==> src/rtl/ev20_fetch_pkg.sv <==
// Shared types and constants for the ev20 instruction fetch unit.
// The optional fetch timeout is enabled with EV20_FETCH_TIMEOUT_EN.
package ev20_fetch_pkg;
    localparam int DEF_ADDR_W    = 11;
    localparam int DEF_DATA_W    = 16;
    localparam int TIMEOUT_LIMIT = 255;
    localparam int WAIT_W        = 8;

    typedef enum logic [1:0] {
        ST_IDLE = 2'd0,
        ST_REQ  = 2'd1,
        ST_ADV  = 2'd2
    } state_e;
endpackage

==> src/rtl/ev20_fetch_unit_if.sv <==
// Fetch unit bus: PC counter control, program-memory read port and decoder handshake.
// Master is the fetch unit; slave is the surrounding core/memory/decoder.
interface ev20_fetch_unit_if #(
    parameter int ADDR_W = ev20_fetch_pkg::DEF_ADDR_W,
    parameter int DATA_W = ev20_fetch_pkg::DEF_DATA_W
) ();
    logic [ADDR_W-1:0] pc;
    logic              pc_adv;
    logic              branch;
    logic              mem_req;
    logic [ADDR_W-1:0] mem_addr;
    logic              mem_ack;
    logic [DATA_W-1:0] mem_rdata;
    logic              ins_valid;
    logic              ins_ready;
    logic [DATA_W-1:0] ins_data;
    logic [ADDR_W-1:0] ins_pc;

    modport master (
        input  pc, branch, mem_ack, mem_rdata, ins_ready,
        output pc_adv, mem_req, mem_addr, ins_valid, ins_data, ins_pc
    );
    modport slave (
        output pc, branch, mem_ack, mem_rdata, ins_ready,
        input  pc_adv, mem_req, mem_addr, ins_valid, ins_data, ins_pc
    );
endinterface

==> src/rtl/ev20_fetch_fifo.sv <==
// Two-entry instruction buffer holding {pc, word}; flush beats push and pop.
module ev20_fetch_fifo #(
    parameter int W = 27
) (
    input  logic         clk,
    input  logic         res,
    input  logic         i_push,
    input  logic         i_pop,
    input  logic         i_flush,
    input  logic [W-1:0] i_din,
    output logic         o_valid,
    output logic [W-1:0] o_head,
    output logic [1:0]   o_count
);
    logic [1:0][W-1:0] r_mem;
    logic              r_wr_ptr;
    logic              r_rd_ptr;
    logic [1:0]        r_count;
    logic              w_pop;

    assign w_pop = i_pop && (r_count != 2'd0);

    always_ff @(posedge clk or posedge res) begin
        if (res) begin
            r_mem    <= '0;
            r_wr_ptr <= 1'b0;
            r_rd_ptr <= 1'b0;
            r_count  <= 2'd0;
        end else if (i_flush) begin
            r_wr_ptr <= 1'b0;
            r_rd_ptr <= 1'b0;
            r_count  <= 2'd0;
        end else begin
            if (i_push) begin
                r_mem[r_wr_ptr] <= i_din;
                r_wr_ptr        <= ~r_wr_ptr;
            end
            if (w_pop)
                r_rd_ptr <= ~r_rd_ptr;
            r_count <= r_count + {1'b0, i_push} - {1'b0, w_pop};
        end
    end

    assign o_valid = (r_count != 2'd0);
    assign o_head  = r_mem[r_rd_ptr];
    assign o_count = r_count;
endmodule

==> src/rtl/ev20_fetch_unit.sv <==
// Instruction fetch FSM (IDLE -> REQ -> ADV) feeding a 2-entry buffer toward the decoder.
// EV20_FETCH_TIMEOUT_EN adds a REQ wait counter and a sticky fetch_err output.
module ev20_fetch_unit
    import ev20_fetch_pkg::*;
#(
    parameter int ADDR_W = DEF_ADDR_W,
    parameter int DATA_W = DEF_DATA_W,
    parameter int DEPTH  = 2
) (
    input  logic                clk,
    input  logic                res,
    ev20_fetch_unit_if.master   bus
`ifdef EV20_FETCH_TIMEOUT_EN
    ,
    output logic                fetch_err
`endif
);
    localparam logic [1:0] FULL_CNT = 2'(DEPTH);

    state_e                     r_state;
    state_e                     w_next;
    logic [ADDR_W-1:0]          r_mem_addr;
    logic                       r_discard;
    logic                       w_issue;
    logic                       w_push;
    logic                       w_done;
    logic                       w_set_discard;
    logic                       w_timeout;
    logic                       w_fifo_valid;
    logic [ADDR_W+DATA_W-1:0]   w_head;
    logic [1:0]                 w_count;

`ifdef EV20_FETCH_TIMEOUT_EN
    logic [WAIT_W-1:0]          r_wait;
    logic                       r_fetch_err;

    assign w_timeout = (r_state == ST_REQ) && !bus.mem_ack &&
                       (r_wait == WAIT_W'(TIMEOUT_LIMIT - 1));

    always_ff @(posedge clk or posedge res) begin
        if (res) begin
            r_wait      <= '0;
            r_fetch_err <= 1'b0;
        end else begin
            if (w_issue)
                r_wait <= '0;
            else if (r_state == ST_REQ)
                r_wait <= r_wait + 1'b1;
            if (w_timeout)
                r_fetch_err <= 1'b1;
        end
    end

    assign fetch_err = r_fetch_err;
`else
    assign w_timeout = 1'b0;
`endif

    always_ff @(posedge clk or posedge res) begin
        if (res) r_state <= ST_IDLE;
        else     r_state <= w_next;
    end

    always_comb begin
        w_next        = r_state;
        w_issue       = 1'b0;
        w_push        = 1'b0;
        w_done        = 1'b0;
        w_set_discard = 1'b0;
        case (r_state)
            ST_IDLE: begin
                if (!bus.branch && (w_count < FULL_CNT)) begin
                    w_issue = 1'b1;
                    w_next  = ST_REQ;
                end
            end
            ST_REQ: begin
                // A redirect seen now or earlier turns the pending read into a dead one.
                if (bus.mem_ack) begin
                    w_done = 1'b1;
                    if (r_discard || bus.branch) begin
                        w_next = ST_IDLE;
                    end else begin
                        w_push = 1'b1;
                        w_next = ST_ADV;
                    end
                end else if (w_timeout) begin
                    w_done = 1'b1;
                    w_next = ST_IDLE;
                end else if (bus.branch) begin
                    w_set_discard = 1'b1;
                end
            end
            ST_ADV:  w_next = ST_IDLE;
            default: w_next = ST_IDLE;
        endcase
    end

    always_ff @(posedge clk or posedge res) begin
        if (res) begin
            r_mem_addr <= '0;
            r_discard  <= 1'b0;
        end else begin
            if (w_issue)
                r_mem_addr <= bus.pc;
            if (w_done)
                r_discard <= 1'b0;
            else if (w_set_discard)
                r_discard <= 1'b1;
        end
    end

    assign bus.mem_req  = (r_state == ST_REQ);
    assign bus.mem_addr = r_mem_addr;
    assign bus.pc_adv   = (r_state == ST_ADV);

    ev20_fetch_fifo #(.W(ADDR_W + DATA_W)) u_fifo (
        .clk     (clk),
        .res     (res),
        .i_push  (w_push),
        .i_pop   (bus.ins_valid && bus.ins_ready),
        .i_flush (bus.branch),
        .i_din   ({r_mem_addr, bus.mem_rdata}),
        .o_valid (w_fifo_valid),
        .o_head  (w_head),
        .o_count (w_count)
    );

    assign bus.ins_valid = w_fifo_valid;
    assign bus.ins_pc    = w_fifo_valid ? w_head[ADDR_W+DATA_W-1:DATA_W] : '0;
    assign bus.ins_data  = w_fifo_valid ? w_head[DATA_W-1:0] : '0;
endmodule

==> src/flat_wrapper.sv <==
// flat-port wrapper written by rule: the top's interface ports become plain ports
module ev20_fetch_unit_flat import ev20_fetch_pkg::*;
#(
    parameter int ADDR_W = DEF_ADDR_W,
    parameter int DATA_W = DEF_DATA_W,
    parameter int DEPTH  = 2
)
  (clk, res, bus_pc, bus_branch, bus_mem_ack, bus_mem_rdata, bus_ins_ready, bus_pc_adv, bus_mem_req, bus_mem_addr, bus_ins_valid, bus_ins_data, bus_ins_pc);
  ev20_fetch_unit_if #(.ADDR_W(ADDR_W), .DATA_W(DATA_W)) bus_i ();
  input  logic clk;
  input  logic res;
  input wire logic [$bits(bus_i.pc)-1:0] bus_pc;
  input wire logic [$bits(bus_i.branch)-1:0] bus_branch;
  input wire logic [$bits(bus_i.mem_ack)-1:0] bus_mem_ack;
  input wire logic [$bits(bus_i.mem_rdata)-1:0] bus_mem_rdata;
  input wire logic [$bits(bus_i.ins_ready)-1:0] bus_ins_ready;
  output wire logic [$bits(bus_i.pc_adv)-1:0] bus_pc_adv;
  output wire logic [$bits(bus_i.mem_req)-1:0] bus_mem_req;
  output wire logic [$bits(bus_i.mem_addr)-1:0] bus_mem_addr;
  output wire logic [$bits(bus_i.ins_valid)-1:0] bus_ins_valid;
  output wire logic [$bits(bus_i.ins_data)-1:0] bus_ins_data;
  output wire logic [$bits(bus_i.ins_pc)-1:0] bus_ins_pc;
  assign bus_i.pc = bus_pc;
  assign bus_i.branch = bus_branch;
  assign bus_i.mem_ack = bus_mem_ack;
  assign bus_i.mem_rdata = bus_mem_rdata;
  assign bus_i.ins_ready = bus_ins_ready;
  assign bus_pc_adv = bus_i.pc_adv;
  assign bus_mem_req = bus_i.mem_req;
  assign bus_mem_addr = bus_i.mem_addr;
  assign bus_ins_valid = bus_i.ins_valid;
  assign bus_ins_data = bus_i.ins_data;
  assign bus_ins_pc = bus_i.ins_pc;
  ev20_fetch_unit #(.ADDR_W(ADDR_W), .DATA_W(DATA_W), .DEPTH(DEPTH)) u_core (.clk(clk), .res(res), .bus(bus_i));
endmodule
==> config.mk <==
export PLATFORM = ihp-sg13g2
export DESIGN_NAME = ev20_fetch_unit_flat
export DESIGN_NICKNAME = d
export VERILOG_FILES = /design/src/rtl/ev20_fetch_pkg.sv /design/src/rtl/ev20_fetch_unit_if.sv /design/src/rtl/ev20_fetch_fifo.sv /design/src/rtl/ev20_fetch_unit.sv /design/src/flat_wrapper.sv
export SDC_FILE = /design/constraint.sdc
export NUM_CORES = 1
export LEC_CHECK = 0
export ABC_AREA = 1
export BUFFER_PORTS_ARGS = -buffer_cell sg13g2_buf_4
export CAP_MARGIN = 20
export CORE_MARGIN = 25
export CORE_UTILIZATION = 55
export CTS_CLUSTER_DIAMETER = 120
export CTS_CLUSTER_SIZE = 8
export DETAILED_ROUTE_END_ITERATION = 7
export PLACE_DENSITY = 0.88
export SKIP_CTS_REPAIR_TIMING = 1
export SLEW_MARGIN = 20
export SYNTH_ARGS = -nofsm -noshare
export SYNTH_HDL_FRONTEND = slang
export SYNTH_SLANG_ARGS = --single-unit
==> constraint.sdc <==
create_clock -name clk -period 1.75 [get_ports clk]
set_input_delay 0.175 -clock clk [delete_from_list [all_inputs] [get_ports clk]]
set_output_delay 0.175 -clock clk [all_outputs]
set_load 0.01 [all_outputs]
After elaboration in Yosys (flattened, before gate mapping)
Index checks and enable logic that the tools add are counted. Widths: inputs -> output; s select.

Output and inout port bits: 41. Word-level logic and storage cells: 62. Flip-flop bits (word level): 72.

Muxes and demuxes: 28. Bitwise gates (word level): 3. $lt $le $gt $ge: 4. Reductions and logical operators: 13. $add $sub $neg: 2. Equality and inequality tests: 4.

Operators by type and width (count): $mux 27 (3); $bwmux 54 (1); $demux 27 s1 (1); $mux 1 (16); $mux 16 (1); $mux 11 (1); $mux 2 (4); $reduce_bool 2->1 (4); $logic_and 1x1->1 (4); $lt 1x2->1 const B (2); $pmux 2 s2 (1); $reduce_and 2->1 (2); $not 1->1 (3); $add 2x1->2 (1); $eq 2x1->1 const B (1); $eq 2x2->1 const B (1); $logic_not 2->1 (1); $lt 2x2->1 const B (1); $ne 2x1->1 const B (1); $ne 2x2->1 const B (1); $sub 2x1->2 (1); $ge 1x1->1 const B (1); $logic_not 1->1 (1); $logic_or 1x1->1 (1).

Longest topological paths before layout
Gate-level depths: netlist of the first run.

Depth in word-level cells: 7. Gate-level depth with buffers: 8.

Modules after synthesis
Synthesis of the first run repeated with hierarchy kept, for this count alone.

Cell total of the unflattened synthesis: 390. Area, all modules: 6363.1 um^2.

Modules (own cells, without submodules): ev20_fetch_fifo (area each 4846.3 um^2, cells each 262, times used 1); ev20_fetch_unit (area each 1516.8 um^2, cells each 128, times used 1).

Worst setup path after synthesis of the first run
No wires, ideal clock.

Path type: register -> output. Start point: register u_core.u_fifo.r_count[0], in the netlist u_core.u_fifo.o_count[0]. End point: output bus_ins_data[0]. Arrival: 0.722 ns. Data required time: 1.575 ns. Stages on the path, launching flop included: 6. Path slack: 0.853 ns. Path through: dfrbpq_1 nor2_1 inv_1 buf_1 o21ai_1 a21oi_1.

Word-level cells in the longest chain between the ends: 2.

RTL lines: start: declaration (RTL line ev20_fetch_fifo.sv:18) `logic [1:0] r_count;`; start signal: assignment (RTL line ev20_fetch_fifo.sv:40) `r_count <= r_count + {1'b0, i_push} - {1'b0, w_pop};`; $reduce_bool 2->1 (RTL line ev20_fetch_fifo.sv:44) `assign o_valid = (r_count != 2'd0);`; via bus_ins_valid (RTL line flat_wrapper.sv:20) `output wire logic [$bits(bus_i.ins_valid)-1:0] bus_ins_valid;`; $mux 16 (RTL line ev20_fetch_unit.sv:131) `assign bus.ins_data = w_fifo_valid ? w_head[DATA_W-1:0] : '0;`; end: declaration (RTL line flat_wrapper.sv:21) `output wire logic [$bits(bus_i.ins_data)-1:0] bus_ins_data;`.

The timed path passes the listed nets, and every way through them passes these cells.

Final worst setup path of the first run
Start point: register u_core.u_fifo.r_rd_ptr. End point: output bus_ins_pc[5].

Word-level cells in the longest chain between the ends: 3.

RTL lines: start: declaration (RTL line ev20_fetch_fifo.sv:17) `logic r_rd_ptr;`; start signal: assignment (RTL line ev20_fetch_fifo.sv:39) `r_rd_ptr <= ~r_rd_ptr;`; $mux 27 (implied by the code) (2 in series) (RTL line ev20_fetch_fifo.sv:45) `assign o_head = r_mem[r_rd_ptr];`; $mux 11 (RTL line ev20_fetch_unit.sv:130) `assign bus.ins_pc = w_fifo_valid ? w_head[ADDR_W+DATA_W-1:DATA_W] : '0;`; end: declaration (RTL line flat_wrapper.sv:22) `output wire logic [$bits(bus_i.ins_pc)-1:0] bus_ins_pc;`.

Every way passes these cells. The select of a mux whose other input is x is not followed.

==> results.md, run 1 <==
* Status: complete, but fails checks
* Failing checks: max-fanout violations
* Period utilization at 0.838
* Syn avg cell area at 16.6 sq um
* Setup TNS at 0 ps
* Root Buffer: buf_4
* Static Leakage at 252 nW
* CTS Buf Count at 17
* Post-Syn Area at 6160 sq um
* Hold crit path type: in -> reg
* DRT antenna net count at 0
* Total wire length at 12,300 microns
* Max Root-Sink Buffers at 2
* Initial DRC Count at 206
* GP Congestion at 0.515
* CP max FO at 8
* Row cnt at 27
* Int Pwr at 0.00399 W
* CTS tree: done
* Max-fanout violation count at 1
* Synth warnings at 1
* Largest net degree at the start of global routing at 17
* Hold Startpoint: bus_pc[4]
* Final worst path period need at 1470 ps
* Crit path DAT at 1290 ps
* Sequential Power Share at 0.625
* CP Data Required Time at 1570 ps
* # port buffers at 72
* Metal4 WL at 678 microns
* Initial antenna violation count at 0
* Nets at 528
* PD cells at 655 nW/um^2
* Slew headroom at 0.902
* Sequential fraction of the synthesis area at 0.573
* Pwr Total at 0.00502 W
* TritonCTS sink count at 72
* Worst-Skew Late Latency at 330 ps
* Final setup viols at 0
* Reg2reg path depth at 7
* Drt drc at 0
* Most frequent cells in the layout: 84 x o21ai_1, 73 x buf_4, 72 x dfrbpq_1
* Hold violation count in the final report at 0
* Peak supply drop at 3900 uV
* Vias in the first global route at 2,846
* Fin util at 0.714
* Die X at 156 microns
* Fillers at 479
* #FFs+latches synth at 72
* Combinational share of power at 0.147
* Drt wl/cell at 24.5 microns
* Tap cells at 0
* Share of cells above drive strength 1 at 0.189
* Switching Share at 0.205
* WL Metal3 at 4730 microns
* Die height at 156 microns
* Vias per inst at 5.74
* Hold Path Depth at 3
* Worst-margin pin slew at 246 ps
* Sequential cell area at 3530 sq um
* Clock Skews at 2.86 ps
* Initial Utilization at 0.574
* Max H-tree Level at 4
* Hpwl dp at 9460 microns
* Max layer used: Metal5
* DR vias at 2,881
* FMAX at 682 MHz
* Area of the multi-input gates at 1810 sq um
* Final Max Slew Viols at 0
* Die ar. at 24,300 sq um
* Cells after synthesis at 371
* Reg2reg start: u_core.r_state[1]
* Sw Pwr at 0.00103 W
* CP Class: reg -> out
* # IOs at 73
* Grt ovf at 0
* Synth unique cells at 18
* Worst Hold Endpoint: u_core.bus.mem_addr[4]
* Gr usage total at 0.0714
* Critical path launch point type: register
* Syn_nets at 403
* N_diodes at 0
* Core footprint at 10,700 sq um
* WL Metal2 at 6830 microns
* CP endpoint kind: output port
* P&R area growth vs syn at 24.3%
* Reg-to-reg slack, setup at 490 ps
* RSZ-0062 raised after global routing: no
* Clk pwr share at 0.228
* Worst flop-to-flop path endpoint: u_core.u_fifo.r_mem[14]
* Drt first pass iters at 4
* Maxcap violations at 0
* Clk pin slew, worst setup/hold paths at 30 ps
* Commonest non-fill, non-tap cell in the layout: o21ai_1
* First-pass GRT wire length at 18,900 microns
[worst max-delay path: stages (launching register included)]
cell and delay (ps):
dfrbpq_1 240, buf_1 200, buf_1 200, o21ai_1 110, a21oi_1 90, buf_4 120
[cell type report]
cell class | instances | share of cell area
clock inverters | 8 | 0.00569
clock buffers | 17 | 0.0512
flip-flops and latches | 72 | 0.461
multi-input cells | 213 | 0.236
inverters | 63 | 0.0462
repair buffers | 129 | 0.200
[cells in the mapped netlist]
master    number  share of area
nand4_1        1         0.0018
inv_1         61          0.054
nor2b_1        3         0.0044
nand2b_2       1         0.0024
nand2_2        1         0.0018
buf_8          7          0.027
nor2_1        15          0.018
nand2_1       61          0.072
buf_16         5          0.037
nand3_1        3         0.0044
buf_1         11          0.013
a22oi_1        1         0.0018
inv_4          2         0.0035
dfrbpq_1      72           0.57
o21ai_1       84           0.12
a21oi_1       40          0.059
nand2b_1       2         0.0029
nor2_2         1         0.0018
[how the worst max path moves through the flow]
stage	slack, ps	cells past startpoint	from	endpoint
after floorplan	110	1	res	u_core.bus.mem_addr[0]
final	280	5	u_core.u_fifo.r_rd_ptr	bus_ins_pc[5]
after CTS	250	5	u_core.u_fifo.r_rd_ptr	bus_ins_pc[5]
after global placement	530	7	bus_mem_ack	u_core.u_fifo.r_mem[16]
after global routing	150	5	u_core.u_fifo.r_rd_ptr	bus_ins_pc[5]
after detailed placement	480	7	bus_mem_ack	u_core.u_fifo.r_mem[14]
[power groups by stage]
stage	Combinational, W	Sequential, W	Clock (W)
floorplan	0.000417	0.00312	0
global placement	0.000663	0.00313	0
detailed placement	0.000707	0.00315	0
CTS	0.000722	0.00313	0.00117
global route	0.000830	0.00317	0.00124
finish	0.000737	0.00314	0.00114
[metal layers]
layer | up-vias | GRT usage
Metal2 | 1306 | 0.197
Metal3 | 77 | 0.0973
Metal5 | - | 0
Metal1 | 1495 | -
Metal4 | 3 | 0.00379
[logic make-up (layout without fill, tap and decap cells)]
group / count (synthesis) / count (layout) / synth area share
AOI/OAI and AO/OA: 125 / 125 / 0.184
buffers and inverters: 86 / 217 / 0.134
DFF: 72 / 72 / 0.573
and+or+nand+nor: 88 / 88 / 0.109
[metrics by stage]
stage                     cells  setup WS, ps  instance area [sq um]  hold slack, ps
after floorplan             371           113                   6160             254
after global placement      469           528                   7090             277
after detailed placement    469           480                   7090             281
after CTS                   494           250                   7530           -12.6
after global routing        502           149                   7660            2.28
final                       502           284                   7660            18.0
[sequential cells by signal, summed over array words and instances, names as in the netlist]
register	count
u_core.u_fifo.r_mem	54
u_core.bus.mem_addr	11
u_core.r_state	2
u_core.u_fifo.o_count	2
u_core.r_discard	1
u_core.u_fifo.r_rd_ptr	1
u_core.u_fifo.r_wr_ptr	1
No activity file was read; power rests on OpenSTA's default activity.
==> inputs of run 2 (changes only) <==
Settings changed: ABC_AREA 1 to 0.
Clock period 1.75 ns to 1.5 ns, I/O delays scaled along.
==> run 2 against run 1 <==
  * The flow still finishes with violations (max-fanout violations)
  * Global-route usage is 0.47 points lower
  * Combinational power grew 53%
  * Critical path depth did not move
  * Cell count fell by 18%
  * Sequential share of layout area fell by 1.7 points
  * First-iteration DRC count decreased by 22%
  * Synthesized cell count fell by 28%
  * Synthesized area down 3.0%
  * Power rose by 28%
  * Largest power group unchanged
==> results.md, run 2 <==
* Post-Syn Area at 5980 sq um (-3.0%)
* Most common cell in the synthesized netlist: dfrbpq_1
* Worst slack, placed at 230 ps (-250 ps)
* Largest register by flop count: u_core.u_fifo.r_mem
* Share of cells above drive strength 1 at 0.232 (+0.0426)
* Top cell type by total area after synthesis: dfrbpq_1
* Top cells by area, synth: dfrbpq_1 59%, mux2_1 20%, a21oi_1 4.9%
* Worst-margin pin slew at 336 ps (+89.8 ps)
* Core footprint at 10,600 sq um (-1.4%)
* Busiest grt layer: Metal2
* Clk pin slew, worst setup/hold paths at 30 ps (about the same)
* CP max FO at 8 (unchanged)
* Reg-to-reg slack, setup at 200 ps (-290 ps)
* Die height at 154 microns (-1.0%)
* Static Leakage at 239 nW (-5.2%)
* CP Class: reg -> out
* Syn_nets at 298 (-26%)
* Top cell type's share of synthesized area at 0.590 (+0.0176)
* TritonCTS sink count at 72 (unchanged)
* Cells after synthesis at 266 (-28%)
* Largest register FFs at 54 (unchanged)
* Worst path slowest cell: dfrbpq_1
* Hold Startpoint: bus_mem_rdata[2]
* Commonest cells in the netlist: 72 x dfrbpq_1, 66 x mux2_1, 32 x a21oi_1, 28 x nand2b_1, 27 x nand2_1
* Most frequent cells in the layout: 73 x buf_4, 72 x dfrbpq_1, 66 x mux2_1
* Total wire length at 12,200 microns (-0.87%)
* Vias in the first global route at 2,505 (-12%)
* WL Metal3 at 4730 microns (-0.19%)
* Reg2reg start: u_core.r_state[0]
* Clock Skews at 4.81 ps (+1.95 ps)
* Max Root-Sink Buffers at 2 (unchanged)
* # IOs at 73 (unchanged)
* DRT antenna net count at 0 (unchanged)
* Buf/Inv on CP at 3 (unchanged)
* Row cnt at 27 (unchanged)
* Metal4 WL at 373 microns (-45%)
* Crit path cell chain: nor2_1 -> buf_1 -> buf_2 -> a21oi_1 -> buf_4
* Final Max Slew Viols at 0 (unchanged)
* Critical path launch point type: register
* Vias per inst at 5.84 (+1.8%)
* Metal4 Usage GRT at 0.000957 (-0.00283)
* Sequential fraction of the synthesis area at 0.590 (+0.0176)
* GP Congestion at 0.522 (+1.5%)
* Synth unique cells at 24 (+6)
* CP Data Required Time at 1350 ps (-220 ps)
* PD cells at 807 nW/um^2 (+23%)
* Initial DRC Count at 160 (-22%)
* WL Metal2 at 7080 microns (+3.6%)
* Tap cells at 0 (unchanged)
* # port buffers at 72 (unchanged)
* Root Buffer: buf_4
* Crit path DAT at 1250 ps (-40 ps)
* FMAX at 715 MHz
* Worst Hold Endpoint: u_core.u_fifo.r_mem[2]
* Fillers at 413 (-14%)
* CTS tree: done
* Grt ovf at 0 (unchanged)
* Drt first pass iters at 4 (unchanged)
* Worst flop-to-flop path endpoint: u_core.u_fifo.r_mem[43]
* Hpwl dp at 8910 microns (-5.8%)
* P&R area growth vs syn at 33.1%
* Die ar. at 23,800 sq um (-2.0%)
* Ys flop type: dfrbpq_1
* Die X at 154 microns (-1.0%)
* Peak supply drop at 11,400 uV (+190%)
* PnR worst setup slack at 101 ps (-183 ps)
* Largest net degree at the start of global routing at 17 (unchanged)
* Slowest cell delay on critical path at 260 ps (+20 ps)
* DR vias at 2,418 (-16%)
* Status: complete, but fails checks
* Hold violation count in the final report at 0 (unchanged)
* Maxcap violations at 0 (unchanged)
* Drt wl/cell at 29.4 microns (+20%)
* Max-fanout violation count at 1 (unchanged)
* Gr usage total at 0.0667 (-0.00467)
* CP endpoint kind: output port
* Nets at 440 (-17%)
* First-pass GRT wire length at 17,200 microns (-8.7%)
* Hold Path Depth at 2 (-1)
* Initial Utilization at 0.565 (-0.00934)
* CTS Buf Count at 17 (unchanged)
* RSZ-0062 raised after global routing: no
* Final worst path period need at 1400 ps
* Initial antenna violation count at 0 (unchanged)
* N_diodes at 0 (unchanged)
* Commonest non-fill, non-tap cell in the layout: buf_4
* Reg2reg path depth at 5 (-2)
* Metal2 Use GR at 0.175 (-0.0219)
* Cell family with most CP delay: buffers and inverters
* Worst-Skew Late Latency at 340 ps (about the same)
* Syn avg cell area at 22.5 sq um (+35%)
* #FFs+latches synth at 72 (unchanged)
* Final setup viols at 0 (unchanged)
* Drt drc at 0 (unchanged)
* Failing checks: max-fanout violations
* Setup TNS at 0 ps (unchanged)
* Max H-tree Level at 4 (unchanged)
* Routing usage on Metal3 at 0.100 (+0.00262)
* Synth warnings at 1 (unchanged)
* Period utilization at 0.932
* Slew headroom at 0.866 (-0.0358)
* Hold crit path type: in -> reg
## run 2: logic make-up (layout without fill, tap and decap cells)
| group | after synthesis | in the layout | synth area share |
|---|---|---|---|
| flip-flops | 72 | 72 | 0.590 |
| AND/OR/NAND/NOR | 71 | 71 | 0.106 |
| multiplexers | 66 | 66 | 0.200 |
| AO/OA/AOI/OAI | 36 | 36 | 0.0555 |
| buffers and inverters | 20 | 168 | 0.0458 |
| XOR/XNOR | 1 | 1 | 0.00243 |
## run 2: cell type report
| cell class | count | area [sq um] | share of cell area |
|---|---|---|---|
| sequential | 72 | 3530 | 0.443 |
| multi-input combinational | 174 | 2180 | 0.273 |
| timing repair buffer | 139 | 1790 | 0.225 |
| clock buffer | 17 | 392 | 0.0493 |
| clock inverter | 8 | 43.5 | 0.00547 |
| inverter | 4 | 23.6 | 0.00297 |
## run 2: worst reg2reg max path, stage delays in order (launching register included)
cell	delay [ps]
dfrbpq_1	220
nand3b_1	190
nor4_2	140
buf_1	140
buf_1	250
mux2_1	250
## run 2: how the worst max path moves through the flow
stage / to / cells past startpoint / slack [ps] / startpoint
3_5_place_dp: u_core.u_fifo.r_mem[0] / 4 / 230 / u_core.r_state[0]
5_1_grt: bus_ins_pc[0] / 5 / 20 / u_core.u_fifo.o_count[1]
3_3_place_gp: u_core.u_fifo.r_mem[7] / 5 / 270 / bus_mem_ack
4_1_cts: bus_ins_pc[0] / 5 / 60 / u_core.u_fifo.o_count[1]
2_1_floorplan: u_core.u_fifo.r_mem[43] / 5 / 510 / u_core.r_state[1]
6_report: bus_ins_data[9] / 5 / 100 / u_core.u_fifo.o_count[1]
## run 2: layer usage
metal   part of all wire  vias up
Metal2              0.58     1090
Metal5                 0        -
Metal3              0.39       62
Metal1                 -     1266
Metal4             0.031        0
## run 2: where the power goes
part	switching, W	total (W)	internal, W
Combinational	0.000411	0.00113	0.000724
Sequential	0.000321	0.00395	0.00362
Clock	0.000519	0.00134	0.000819
Total	0.00125	0.00642	0.00517
## run 2: through the flow
step | cell area (sq um) | power (W) | instances | hold WS [ps] | utilization
6_report | 7950 | 0.00642 | 414 | 20.3 | 0.752
5_1_grt | 7950 | 0.00670 | 414 | 0.935 | 0.752
4_1_cts | 7490 | 0.00637 | 386 | -30.1 | 0.708
3_5_place_dp | 7060 | 0.00504 | 361 | 305 | 0.667
3_3_place_gp | 7060 | 0.00497 | 361 | 297 | 0.667
2_1_floorplan | 5980 | 0.00456 | 266 | 222 | -
==> inputs of run 3 (changes only) <==
Settings changed: CORE_UTILIZATION 55 to 30, PLACE_DENSITY 0.88 to 0.55.
==> run 3 against run 2 <==
  * The run still ends with max-fanout violations unresolved
  * Clock power up 70%
  * Non-clock buffer count shrank 29
  * Global-route usage is 2.2 points lower
  * Maximum frequency rose by 5.3%
  * Register-to-register slack gained 50 ps
  * Design area down 0.96%
  * Die area is 54% higher
  * First-iteration DRC count down 38%
  * Critical path type unchanged
==> results.md, run 3 (same netlist as run 2, synthesis figures left out) <==
* Status: complete, but fails checks
* Failing checks: max-fanout violations
* Largest net degree at the start of global routing at 17 (unchanged)
* Hold crit path type: in -> reg
* Maxcap violations at 0 (unchanged)
* Die height at 191 microns (+24%)
* Hold Startpoint: bus_mem_ack
* Tap cells at 0 (unchanged)
* Gr usage total at 0.0449 (-0.0219)
* Hold violation count in the final report at 0 (unchanged)
* CP Class: reg -> out
* PnR worst setup slack at 172 ps (+70.5 ps)
* Final worst path period need at 1330 ps (-70.5 ps)
* Commonest non-fill, non-tap cell in the layout: buf_4
* Max-fanout violation count at 1 (unchanged)
* Core footprint at 19,100 sq um (+81%)
* Final Max Slew Viols at 0 (unchanged)
* Worst slack, placed at 235 ps (+4.82 ps)
* Worst path slowest cell: dfrbpq_1
* Metal4 WL at 0 microns (-100%)
* GP Congestion at 0.521 (-0.29%)
* Fillers at 1,145 (+180%)
* Vias in the first global route at 2,466 (-1.6%)
* Worst-Skew Late Latency at 290 ps (-50 ps)
* Clk pin slew, worst setup/hold paths at 30 ps (about the same)
* FMAX at 753 MHz (+5.3%)
* WL Metal2 at 6090 microns (-14%)
* Static Leakage at 768 nW (+220%)
* Slew headroom at 0.863 (-0.00300)
* Drt first pass iters at 4 (unchanged)
* TritonCTS sink count at 72 (unchanged)
* Initial antenna violation count at 0 (unchanged)
* Crit path cell chain: nor2_2 -> buf_2 -> buf_1 -> a21oi_1 -> buf_4
* DRT antenna net count at 0 (unchanged)
* Initial DRC Count at 100 (-38%)
* Die ar. at 36,500 sq um (+54%)
* Hpwl dp at 9050 microns (+1.6%)
* Grt ovf at 0 (unchanged)
* Pwr Total at 0.00726 W (+13%)
* N_diodes at 0 (unchanged)
* Area of the multi-input gates at 2180 sq um (+0.17%)
* Worst-margin pin slew at 343 ps (+7.53 ps)
* Reg2reg start: u_core.r_state[1]
* # IOs at 73 (unchanged)
* Die X at 191 microns (+24%)
* CP endpoint kind: output port
* CTS Buf Count at 17 (unchanged)
* CP Data Required Time at 1350 ps (about the same)
* Initial Utilization at 0.312 (-0.253)
* Slowest cell delay on critical path at 240 ps (-20 ps)
* Vias per inst at 5.70 (-2.5%)
* Max H-tree Level at 4 (unchanged)
* Final setup viols at 0 (unchanged)
* Cell family with most CP delay: buffers and inverters
* Clock Skews at 4.45 ps (-0.358 ps)
* RSZ-0062 raised after global routing: no
* P&R area growth vs syn at 31.8%
* Row cnt at 36 (+33%)
* Root Buffer: buf_8
* Largest register FFs at 54 (unchanged)
* Share of cells above drive strength 1 at 0.275 (+0.0434)
* Inst Count DP at 360 (-0.28%)
* Max layer used: Metal3
* Nets at 411 (-6.6%)
* Total wire length at 11,600 microns (-5.0%)
* Period utilization at 0.885 (-0.0470)
* First-pass GRT wire length at 17,800 microns (+3.0%)
* Fin cells at 385 (-7.0%)
* Drt drc at 0 (unchanged)
* PD cells at 922 nW/um^2 (+14%)
* Drt wl/cell at 30.0 microns (+2.1%)
* Worst setup path startpoint: u_core.u_fifo.o_count[1]
* Peak supply drop at 13,900 uV (+22%)
* Crit path DAT at 1180 ps (-70 ps)
* CP max FO at 8 (unchanged)
* Critical path launch point type: register
* DR vias at 2,193 (-9.3%)
* # port buffers at 72 (unchanged)
* Max Root-Sink Buffers at 2 (unchanged)
* Largest register by flop count: u_core.u_fifo.r_mem
* WL Metal3 at 5470 microns (+16%)
* CTS tree: done
* Buf/Inv on CP at 3 (unchanged)
* Most frequent cells in the layout: 74 x buf_4, 72 x dfrbpq_1, 66 x mux2_1
* Sequential cell area at 3530 sq um (unchanged)
==> run 3: changes by cell type in the layout (fill, tap and decap cells not counted), sizes merged <==
cell | before | now
buf | 128 | 127
dlygate4sd3 | 28 | 0
==> run 3: layer usage <==
layer   vias to the layer above  global-route usage
Metal1                     1210                   -
Metal2                      983               0.106
Metal3                        0              0.0761
Metal4                        0                   0
Metal5                        -                   0
==> run 3: through the flow <==
stage          instance area [sq um]  TNS [ps]  hold slack [ps]   util
2_1_floorplan                   5980         0              222      -
3_3_place_gp                    7080         0              303  0.370
3_5_place_dp                    7080         0              310  0.370
4_1_cts                         7870     -96.7             4.14  0.411
5_1_grt                         7880         0             1.32  0.412
6_report                        7880         0             13.2  0.412
==> run 3: power by group <==
part           switching, W  internal (W)  total (W)
sequential         0.000301       0.00363    0.00393
combinational      0.000368      0.000691    0.00106
clock              0.000666       0.00161    0.00228
total               0.00133       0.00593    0.00726
==> run 3: worst register-to-register path, stage delays in order, from the launching register on <==
cell,delay [ps]
dfrbpq_1,200
nand3b_1,210
nor4_2,150
buf_2,190
buf_2,190
mux2_1,190
==> run 3: cell type report <==
cell class | instances | share of cell area
Clock buffer | 17 | 0.0951
Clock inverter | 8 | 0.00553
Inverter | 4 | 0.00299
Multi-Input combinational cell | 174 | 0.277
Timing Repair Buffer | 110 | 0.172
Sequential cell | 72 | 0.448
==> run 3: path summary, 6_finish.rpt <==
path                                                end  cells after the start  slack (ps)
worst max register to register  u_core.u_fifo.r_mem[40]                      5         250
worst min-delay path                   u_core.r_discard                      2          10
worst max-delay path                   bus_ins_data[11]                      5         170
min in group asynchronous        u_core.bus.mem_addr[7]                      2         100
max in group asynchronous       u_core.u_fifo.r_mem[44]                      4         940
worst min register to register  u_core.u_fifo.r_mem[45]                      1         310
